==> src/rtl/load_mem_issue_if.sv <==
// Bundle of the load-queue, memory-request and writeback signals around load_mem_issue.
// The master modport is the issue block's view; slave is the surrounding pipeline and memory.
interface load_mem_issue_if #(
  parameter int TAG_W = 4
) ();
  logic             lq_valid;
  logic [63:0]      lq_addr;
  logic [5:0]       lq_dest_reg;
  logic             lq_pop;

  logic [1:0]       mem_command;
  logic [63:0]      mem_addr;
  logic [TAG_W-1:0] mem_response;
  logic [TAG_W-1:0] mem_tag;
  logic [63:0]      mem_data;

  logic             wb_valid;
  logic [5:0]       wb_dest_reg;
  logic [63:0]      wb_data;
  logic             wb_ready;

  modport master (
    input  lq_valid, lq_addr, lq_dest_reg,
    output lq_pop,
    output mem_command, mem_addr,
    input  mem_response, mem_tag, mem_data,
    output wb_valid, wb_dest_reg, wb_data,
    input  wb_ready
  );

  modport slave (
    output lq_valid, lq_addr, lq_dest_reg,
    input  lq_pop,
    input  mem_command, mem_addr,
    output mem_response, mem_tag, mem_data,
    input  wb_valid, wb_dest_reg, wb_data,
    output wb_ready
  );
endinterface

==> src/rtl/load_mem_issue.sv <==
// Issues loads from the load-queue head to memory, tracks them in a circular load buffer,
// captures out-of-order tagged returns and writes results back strictly in allocation order.
module load_mem_issue #(
  parameter int LB_DEPTH = 4,
  parameter int TAG_W    = 4
) (
  input  logic                 clock,
  input  logic                 reset,
  input  logic                 flush,
  load_mem_issue_if.master     bus
);

  localparam int PTR_W = (LB_DEPTH > 1) ? $clog2(LB_DEPTH) : 1;

  typedef enum logic [1:0] {
    ENTRY_IDLE = 2'd0,
    ENTRY_WAIT = 2'd1,
    ENTRY_DONE = 2'd2
  } entry_state_t;

  entry_state_t     state_q [LB_DEPTH];
  entry_state_t     state_n [LB_DEPTH];
  logic [TAG_W-1:0] tag_q   [LB_DEPTH];
  logic [TAG_W-1:0] tag_n   [LB_DEPTH];
  logic [5:0]       dest_q  [LB_DEPTH];
  logic [5:0]       dest_n  [LB_DEPTH];
  logic [63:0]      data_q  [LB_DEPTH];
  logic [63:0]      data_n  [LB_DEPTH];
  logic [PTR_W-1:0] head_q, head_n;
  logic [PTR_W-1:0] tail_q, tail_n;

  logic full;
  logic issue;
  logic grant;
  logic wb_fire;

  // Full looks only at registered state, so a head freed this cycle cannot admit a new load.
  always_comb begin
    full = 1'b1;
    for (int i = 0; i < LB_DEPTH; i++) begin
      if (state_q[i] == ENTRY_IDLE) full = 1'b0;
    end
  end

  assign issue   = bus.lq_valid & ~full & ~flush;
  assign grant   = issue & (bus.mem_response != '0);
  assign wb_fire = bus.wb_valid & bus.wb_ready;

  assign bus.mem_command = issue ? 2'd1 : 2'd0;
  assign bus.mem_addr    = issue ? bus.lq_addr : 64'd0;
  assign bus.lq_pop      = grant;

  assign bus.wb_valid    = (state_q[head_q] == ENTRY_DONE);
  assign bus.wb_dest_reg = dest_q[head_q];
  assign bus.wb_data     = data_q[head_q];

  // Allocation hits an IDLE tail, capture hits WAIT entries and writeback hits the DONE head,
  // so all three can update the buffer in the same cycle without colliding.
  always_comb begin
    state_n = state_q;
    tag_n   = tag_q;
    dest_n  = dest_q;
    data_n  = data_q;
    head_n  = head_q;
    tail_n  = tail_q;

    if (grant) begin
      state_n[tail_q] = ENTRY_WAIT;
      tag_n[tail_q]   = bus.mem_response;
      dest_n[tail_q]  = bus.lq_dest_reg;
      tail_n          = tail_q + 1'b1;
    end

    for (int i = 0; i < LB_DEPTH; i++) begin
      if ((bus.mem_tag != '0) && (state_q[i] == ENTRY_WAIT) && (tag_q[i] == bus.mem_tag)) begin
        state_n[i] = ENTRY_DONE;
        data_n[i]  = bus.mem_data;
      end
    end

    if (wb_fire) begin
      state_n[head_q] = ENTRY_IDLE;
      head_n          = head_q + 1'b1;
    end

    if (flush) begin
      for (int i = 0; i < LB_DEPTH; i++) begin
        state_n[i] = ENTRY_IDLE;
      end
      head_n = '0;
      tail_n = '0;
    end
  end

  always_ff @(posedge clock) begin
    if (reset) begin
      for (int i = 0; i < LB_DEPTH; i++) begin
        state_q[i] <= ENTRY_IDLE;
        tag_q[i]   <= '0;
        dest_q[i]  <= '0;
        data_q[i]  <= '0;
      end
      head_q <= '0;
      tail_q <= '0;
    end else begin
      state_q <= state_n;
      tag_q   <= tag_n;
      dest_q  <= dest_n;
      data_q  <= data_n;
      head_q  <= head_n;
      tail_q  <= tail_n;
    end
  end

endmodule

==> src/flat_wrapper.sv <==
// flat-port wrapper written by rule: the top's interface ports become plain ports
module load_mem_issue_flat 
#(
  parameter int LB_DEPTH = 4,
  parameter int TAG_W    = 4
)
  (clock, reset, flush, bus_lq_valid, bus_lq_addr, bus_lq_dest_reg, bus_lq_pop, bus_mem_command, bus_mem_addr, bus_mem_response, bus_mem_tag, bus_mem_data, bus_wb_valid, bus_wb_dest_reg, bus_wb_data, bus_wb_ready);
  load_mem_issue_if #(.TAG_W(TAG_W)) bus_i ();
  input  logic clock;
  input  logic reset;
  input  logic flush;
  input wire logic [$bits(bus_i.lq_valid)-1:0] bus_lq_valid;
  input wire logic [$bits(bus_i.lq_addr)-1:0] bus_lq_addr;
  input wire logic [$bits(bus_i.lq_dest_reg)-1:0] bus_lq_dest_reg;
  output wire logic [$bits(bus_i.lq_pop)-1:0] bus_lq_pop;
  output wire logic [$bits(bus_i.mem_command)-1:0] bus_mem_command;
  output wire logic [$bits(bus_i.mem_addr)-1:0] bus_mem_addr;
  input wire logic [$bits(bus_i.mem_response)-1:0] bus_mem_response;
  input wire logic [$bits(bus_i.mem_tag)-1:0] bus_mem_tag;
  input wire logic [$bits(bus_i.mem_data)-1:0] bus_mem_data;
  output wire logic [$bits(bus_i.wb_valid)-1:0] bus_wb_valid;
  output wire logic [$bits(bus_i.wb_dest_reg)-1:0] bus_wb_dest_reg;
  output wire logic [$bits(bus_i.wb_data)-1:0] bus_wb_data;
  input wire logic [$bits(bus_i.wb_ready)-1:0] bus_wb_ready;
  assign bus_i.lq_valid = bus_lq_valid;
  assign bus_i.lq_addr = bus_lq_addr;
  assign bus_i.lq_dest_reg = bus_lq_dest_reg;
  assign bus_lq_pop = bus_i.lq_pop;
  assign bus_mem_command = bus_i.mem_command;
  assign bus_mem_addr = bus_i.mem_addr;
  assign bus_i.mem_response = bus_mem_response;
  assign bus_i.mem_tag = bus_mem_tag;
  assign bus_i.mem_data = bus_mem_data;
  assign bus_wb_valid = bus_i.wb_valid;
  assign bus_wb_dest_reg = bus_i.wb_dest_reg;
  assign bus_wb_data = bus_i.wb_data;
  assign bus_i.wb_ready = bus_wb_ready;
  load_mem_issue #(.LB_DEPTH(LB_DEPTH), .TAG_W(TAG_W)) u_core (.clock(clock), .reset(reset), .flush(flush), .bus(bus_i));
endmodule
==> config.mk <==
export PLATFORM = asap7
export DESIGN_NAME = load_mem_issue_flat
export DESIGN_NICKNAME = d
export VERILOG_FILES = /design/src/rtl/load_mem_issue_if.sv /design/src/rtl/load_mem_issue.sv /design/src/flat_wrapper.sv
export SDC_FILE = /design/constraint.sdc
export NUM_CORES = 1
export LEC_CHECK = 0
export ABC_AREA = 1
export BUFFER_PORTS_ARGS = -buffer_cell BUFx4_ASAP7_75t_R
export CAP_MARGIN = 20
export CORE_ASPECT_RATIO = 0.7
export CORE_UTILIZATION = 58
export CORNER = WC
export DETAILED_ROUTE_END_ITERATION = 8
export GPL_ROUTABILITY_DRIVEN = 0
export GPL_TIMING_DRIVEN = 0
export PLACE_DENSITY_LB_ADDON = 0.1
export SYNTH_ARGS = -nofsm -noshare
export SYNTH_HDL_FRONTEND = slang
export SYNTH_SLANG_ARGS = --single-unit
export TNS_END_PERCENT = 10
==> constraint.sdc <==
# times in ps, capacitances in fF
create_clock -name clock -period 520 [get_ports clock]
set_input_delay 130 -clock clock [delete_from_list [all_inputs] [get_ports clock]]
set_output_delay 130 -clock clock [all_outputs]
set_load 2 [all_outputs]
==> impl_results.md, run 1 <==
* Status: complete, but fails checks
* Violated checks: negative setup slack
* Worst slew margin relative to its limit at 49.3%
* Critical Path Fanout Max at 8
* Dpl cells at 2314
* First-pass DRT Iterations at 4
* Fin crit share at 119%
* Area of the mapped netlist at 235 um^2
* Vias at 17500
* M4 WL at 668 um
* Area Growth Syn to Fin at 21.0%
* Post-synth top area cell: DFFHQNx1
* TritonCTS clock tree: done
* CTS Buffer Depth at 3
* Post-DR vias/cell at 7.34
* Total power at 1.04 mW
* Syn_nets at 2059
* Initial Utilization at 58.5%
* Worst slew pin tran at 162 ps
* Final HPWL DP at 4100 um
* Num Clock Sinks at 308
* Fillers at 2136
* Seq/Total Area, Yosys at 38.2%
* Wirelength per Cell at 2.40 um
* Setup-failing EPs final at 137
* Avg Cell Area, Syn at 0.123 um^2
* CP Class: reg -> out
* Crit path required time at 390 ps
* Cell Chain, Critical Path: BUFx3 > INVx3 > NOR2x2 > INVx4 > BUFx12f > BUFx12f > OAI22x1 > AO221x1 > BUFx4f
* YS warnings at 1
* Unique cell type count in the Yosys netlist at 28
* Top delay family on crit path: buffers and inverters
* CP most frequent cell: BUFx12f
* Wl on M2 at 2240 um
* Minimum clock period at 618 ps
* FMAX at 1.62 GHz
* Ranking of synthesized cells by area: DFFHQNx1 38%, NOR2x1 18%, AO21x1 9.6%
* GR Overflow Total at 0
* Layout cell share with drive strength beyond 1 at 31.5%
* Clock slew at reported path FFs at 26 ps
* N_diodes at 0
* Max-cap violations at 0
* Die ar. at 491 um^2
* PortBufs at 278
* CP endpoint kind: output port
* Nets@finish at 2393
* Drt drc at 0
* Crit-path max cell delay at 85 ps
* Max-slew violations at 0
* Synth top area share at 38.2%
* Top layer in use: M5
* Fin Setup TNS at -10130 ps
* Clk root buf: BUFx8
* DRT Wirelength at 5710 um
* Peak supply drop at 0.00281 V
* Lkg Pwr at 4330 nW
* GRT Util Overall at 13.7%
* Die W at 26.1 um
* Bufs and invs on worst path at 6
* Setup WS post-layout at -98.0 ps
* Worst EP arrival at 488 ps
* Core Region at 401 um^2
* Number of CTS-inserted buffers at 17
* Finished Layout Cells at 2379
* First-pass GRT wire length at 8660 um
* Core Rows at 62
* Startpoint Class: flop
* Post-CTS Hold Fix Bufs at 0
* Max stage delay cell, worst path: DFFHQNx1
* Worst skew pair latency at 123 ps
* M3 WL at 2580 um
* Pwr dens at 3670 nW/um^2
* Drt initial violations at 354
* RSZ-0062 raised after global routing: true
* HP Class: in -> reg
* Yosys reg bits at 308
* Die Ht at 18.8 um
* Largest net degree at the start of global routing at 27
* Routed Antenna Nets at 0
* I/O Pins at 285
* Syn Inst Count at 1912
* H-tree lvl count at 1
* Hold Violations, Final at 0
* Skew final at 11.7 ps
* Vias in the first global route at 16100
==> synth_stat cells <==
master and instances:
NOR2x1 496, DFFHQNx1 308, AO21x1 259, INVx1 245, AND2x2 150, BUFx2 72
AO221x1 70, OAI22x1 64, OAI21x1 55, NOR2x2 51, BUFx3 33, NAND2x1 23
XOR2x2 17, BUFx4f 14, BUFx6f 12, AOI21x1 10, AO22x1 6, NAND3x1 6
NOR3x1 6, BUFx5 4, INVx2 3, AOI211x1 2, AO31x2 1, AOI22x1 1
BUFx4 1, OR3x1 1, OR4x2 1, TIELOx1 1
==> tightest hold or removal path, stage by stage <==
cell	delay [ps]
BUFx3	30
OAI21x1	20
NOR2x1	13
==> flip-flops by register name (all words and copies together), names as in the netlist <==
register / cells
u_core.tag_q: 16
u_core.data_q: 256
u_core.dest_q: 24
u_core.tail_q: 2
u_core.head_q: 2
u_core.state_q: 8
==> cell type report <==
| class | instances | area (um^2) | area share, % |
|---|---|---|---|
| multi-input combinational | 1221 | 123 | 43.2 |
| sequential | 308 | 89.8 | 31.6 |
| timing repair buffer | 313 | 35.3 | 12.4 |
| buffer | 136 | 15.5 | 5.45 |
| inverter | 248 | 11.0 | 3.87 |
| clock buffer | 23 | 5.63 | 1.98 |
| tap | 124 | 3.62 | 1.27 |
| clock inverter | 5 | 0.642 | 0.226 |
| tie | 1 | 0.0437 | 0.0154 |
==> power breakdown <==
group	switching (mW)	internal, mW	leakage, nW
Clock	0.190	0.178	125
Combinational	0.0565	0.0580	3430
Sequential	0.00112	0.556	773
Total	0.248	0.792	4330
==> kinds of logic after synthesis <==
group                  share of synthesized area [%]
AND/OR/NAND/NOR                                 29.0
AO/OA/AOI/OAI                                   21.8
buffers and inverters                           9.78
flip-flops                                      38.2
XOR/XNOR                                        1.16
other                                         0.0186
==> metrics by stage <==
step	worst slack, ps	utilization [%]	hold slack (ps)	area, um^2
CTS	-87.0	70.7	45.4	284
global route	-114	70.8	43.6	284
global placement	-95.7	66.5	97.3	267
detailed placement	-97.9	66.5	97.5	267
floorplan	12.8	-	95.0	235
finish	-98.0	70.8	48.6	284
==> routing by layer <==
| metal | track usage [%] | vias to the layer above |
|---|---|---|
| M4 | 3.36 | 247 |
| M7 | 0 | - |
| M1 | - | 6724 |
| M3 | 25.8 | 1223 |
| M2 | 35.1 | 9259 |
| M6 | 0 | 0 |
| M5 | 3.05 | 0 |
==> cells in the final DEF (no fill, tap or decap), types with 23 or more instances in the layout <==
cell,netlist,routed
OAI22x1,64,64
BUFx6f,12,75
DFFHQNx1,308,308
AO21x1,259,259
INVx1,245,243
AO221x1,70,70
NAND2x1,23,23
BUFx4f,14,39
NOR2x2,51,55
BUFx2,72,66
OAI21x1,55,55
BUFx4,1,215
AND2x2,150,149
NOR2x1,496,493
BUFx3,33,35
==> final timing paths <==
| kind | from | to | slack [ps] | cells after the start |
|---|---|---|---|---|
| min | bus_mem_response[1] | u_core.tag_q[13] | 49 | 3 |
| max reg2reg | u_core.state_q[6] | u_core.data_q[221] | 50 | 9 |
| max | u_core.head_q[0] | bus_wb_data[23] | -98 | 9 |
| min reg2reg | u_core.data_q[187] | u_core.data_q[187] | 98 | 2 |
==> timing repair <==
action / CTS / global route
endpoints found under the setup margin: 137 / 137
gates resized for setup: 237 / 22
cloned: 15 / 0
setup buffers: 21 / 1
pin swaps: 18 / 11
Note: power is estimated with default switching activity, not from simulation.
==> inputs of run 2 (changes only) <==
Settings changed: GPL_TIMING_DRIVEN 0 to not set, SETUP_SLACK_MARGIN set to 15.0.
==> impl_results.md, run 2 (same netlist as run 1, synthesis figures left out) <==
* Status: complete, but fails checks
* Violated checks: negative setup slack
* Final HPWL DP at 3470 um (-15%)
* Cell depth of the worst setup path at 7 (-2)
* Critical Path Fanout Max at 7 (-1)
* Worst EP arrival at 485 ps (-3 ps)
* Post-CTS Hold Fix Bufs at 0 (unchanged)
* Pwr dens at 3780 nW/um^2 (+2.8%)
* Routed Antenna Nets at 0 (unchanged)
* Max-slew violations at 0 (unchanged)
* FMAX at 1.63 GHz (+0.45%)
* Drt drc at 0 (unchanged)
* First-pass GRT wire length at 8020 um (-7.4%)
* Die Ht at 18.8 um (unchanged)
* Worst slew margin relative to its limit at 15.9% (-33 points)
* Top flop regs: u_core.data_q: 256 flops, u_core.dest_q: 24 flops, u_core.tag_q: 16 flops
* Clk root buf: BUFx8
* Max-cap violations at 0 (unchanged)
* Post-DR vias/cell at 7.17 (-2.3%)
* Core Util, Final at 69.2% (-1.6 points)
* Core Region at 401 um^2 (unchanged)
* Biggest register: u_core.data_q
* GRT Util Overall at 12.4% (-1.3 points)
* Worst skew pair latency at 121 ps (-2 ps)
* PortBufs at 283 (+1.8%)
* Worst hold start: bus_mem_data[49]
* Startpoint Class: flop
* Hold path depth at 3 (unchanged)
* Total power at 1.05 mW (+0.48%)
* Lkg Pwr at 4190 nW (-3.1%)
* Cell Chain, Critical Path: BUFx3 > NOR2x2 > INVx6 > BUFx6f > OAI22x1 > AO221x1 > BUFx4
* Peak supply drop at 0.00258 V (-8.4%)
* Vias at 16600 (-5.1%)
* Nets@finish at 2326 (-2.8%)
* Top delay family on crit path: buffers and inverters
* Layout cell share with drive strength beyond 1 at 29.4% (-2.0 points)
* Drt initial violations at 364 (+2.8%)
* Largest net degree at the start of global routing at 100 (+270%)
* N_diodes at 0 (unchanged)
* Vias in the first global route at 15400 (-3.9%)
* I/O Pins at 285 (unchanged)
* Area Growth Syn to Fin at 18.3%
* M3 WL at 2380 um (-7.8%)
* Fin Setup TNS at -10799 ps (-669 ps)
* Clock slew at reported path FFs at 27 ps (about the same)
* R2r setup slk at 58 ps (+9 ps)
* Setup-failing EPs final at 137 (unchanged)
* Max stage delay cell, worst path: DFFHQNx1
* Crit path required time at 390 ps (about the same)
* CP Class: reg -> out
* DRT Wirelength at 5140 um (-10%)
* Wl on M2 at 2030 um (-9.5%)
* Critical R2R Launch: u_core.state_q[5]
* Skew final at 11.1 ps (-0.568 ps)
* TritonCTS clock tree: done
* Fin crit share at 118% (-0.53 points)
* Die ar. at 491 um^2 (unchanged)
* Largest register FFs at 256 (unchanged)
* HP Class: in -> reg
* GR Overflow Total at 0 (unchanged)
* Die W at 26.1 um (unchanged)
* Hold EP: u_core.data_q[177]
* First-pass DRT Iterations at 4 (unchanged)
* Core Rows at 62 (unchanged)
* Initial Utilization at 58.5% (unchanged)
* CTS Buffer Depth at 3 (unchanged)
* Wirelength per Cell at 2.22 um (-7.3%)
* Storage element area at 89.8 um^2 (unchanged)
* H-tree lvl count at 1 (unchanged)
* Hold slack at 54.6 ps (+6.05 ps)
* Hold Violations, Final at 0 (unchanged)
* RSZ-0062 raised after global routing: true
* Worst r2r path cells at 8 (-1)
* M4 WL at 530 um (-21%)
* Bufs and invs on worst path at 4 (-2)
* Critical R2R Capture: u_core.dest_q[7]
* Fillers at 2154 (+0.84%)
* CP endpoint kind: output port
* Number of CTS-inserted buffers at 17 (unchanged)
* Num Clock Sinks at 308 (unchanged)
* Leading cell type in the layout, fill and taps excluded: NOR2x1
* Crit-path max cell delay at 93 ps (+8 ps)
* Setup WS post-layout at -95.2 ps (+2.76 ps)
* Most frequent cells in the layout: 491 x NOR2x1, 308 x DFFHQNx1, 259 x AO21x1
* Worst slew pin tran at 269 ps (+107 ps)
* Minimum clock period at 615 ps (-2.76 ps)
* Multi-input combinational cell area at 123 um^2 (-0.13%)
==> run 2: power by group <==
part	leakage, nW	total (mW)	internal, mW	switching, mW
clock	133	0.378	0.192	0.186
sequential	773	0.558	0.556	0.00113
combinational	3290	0.113	0.0562	0.0535
total	4190	1.05	0.805	0.240
==> run 2: final cells by class <==
type / count / share of cell area [%]
clock inverters: 3 / 0.0787
inverters: 248 / 3.99
well taps: 124 / 1.30
clock buffers: 24 / 2.19
multi-input cells: 1219 / 44.1
flip-flops and latches: 308 / 32.3
tie cells: 1 / 0.0157
repair inverters: 2 / 0.0577
repair buffers: 382 / 16.0
==> run 2: stage by stage <==
| stage | area (um^2) | std cells | setup slack (ps) |
|---|---|---|---|
| 3_5_place_dp | 264 | 2258 | -14.5 |
| 4_1_cts | 276 | 2311 | -92.6 |
| 5_1_grt | 278 | 2311 | -113 |
| 2_1_floorplan | 235 | 1912 | 12.8 |
| 3_3_place_gp | 264 | 2258 | -10.9 |
| 6_report | 278 | 2311 | -95.2 |
==> run 2: worst max path at each step <==
stage / end / from / slack, ps
global placement: bus_mem_addr[46] / flush / -11
detailed placement: bus_mem_addr[48] / flush / -15
floorplan: bus_mem_addr[10] / flush / 13
global route: bus_wb_data[2] / u_core.head_q[0] / -113
CTS: bus_wb_data[36] / u_core.head_q[1] / -93
finish: bus_wb_data[2] / u_core.head_q[0] / -95
==> run 2: tightest hold or removal path, cell delays in order <==
cell and delay (ps):
BUFx4 36, NOR2x1 18, NOR2x1 16
==> run 2: routing by layer <==
| layer | track usage [%] | part of all wire (%) | up-vias |
|---|---|---|---|
| M1 | - | - | 6587 |
| M5 | 2.95 | 4.0 | 0 |
| M4 | 2.80 | 10 | 244 |
| M7 | 0 | 0 | - |
| M3 | 24.0 | 46 | 995 |
| M2 | 31.0 | 39 | 8740 |
| M6 | 0 | 0 | 0 |
==> run 2: repair_timing <==
action,CTS,global route
pin swaps,32,23
gates cloned,12,1
endpoints found under the setup margin,137,137
setup buffers,14,0
resized for setup,122,60
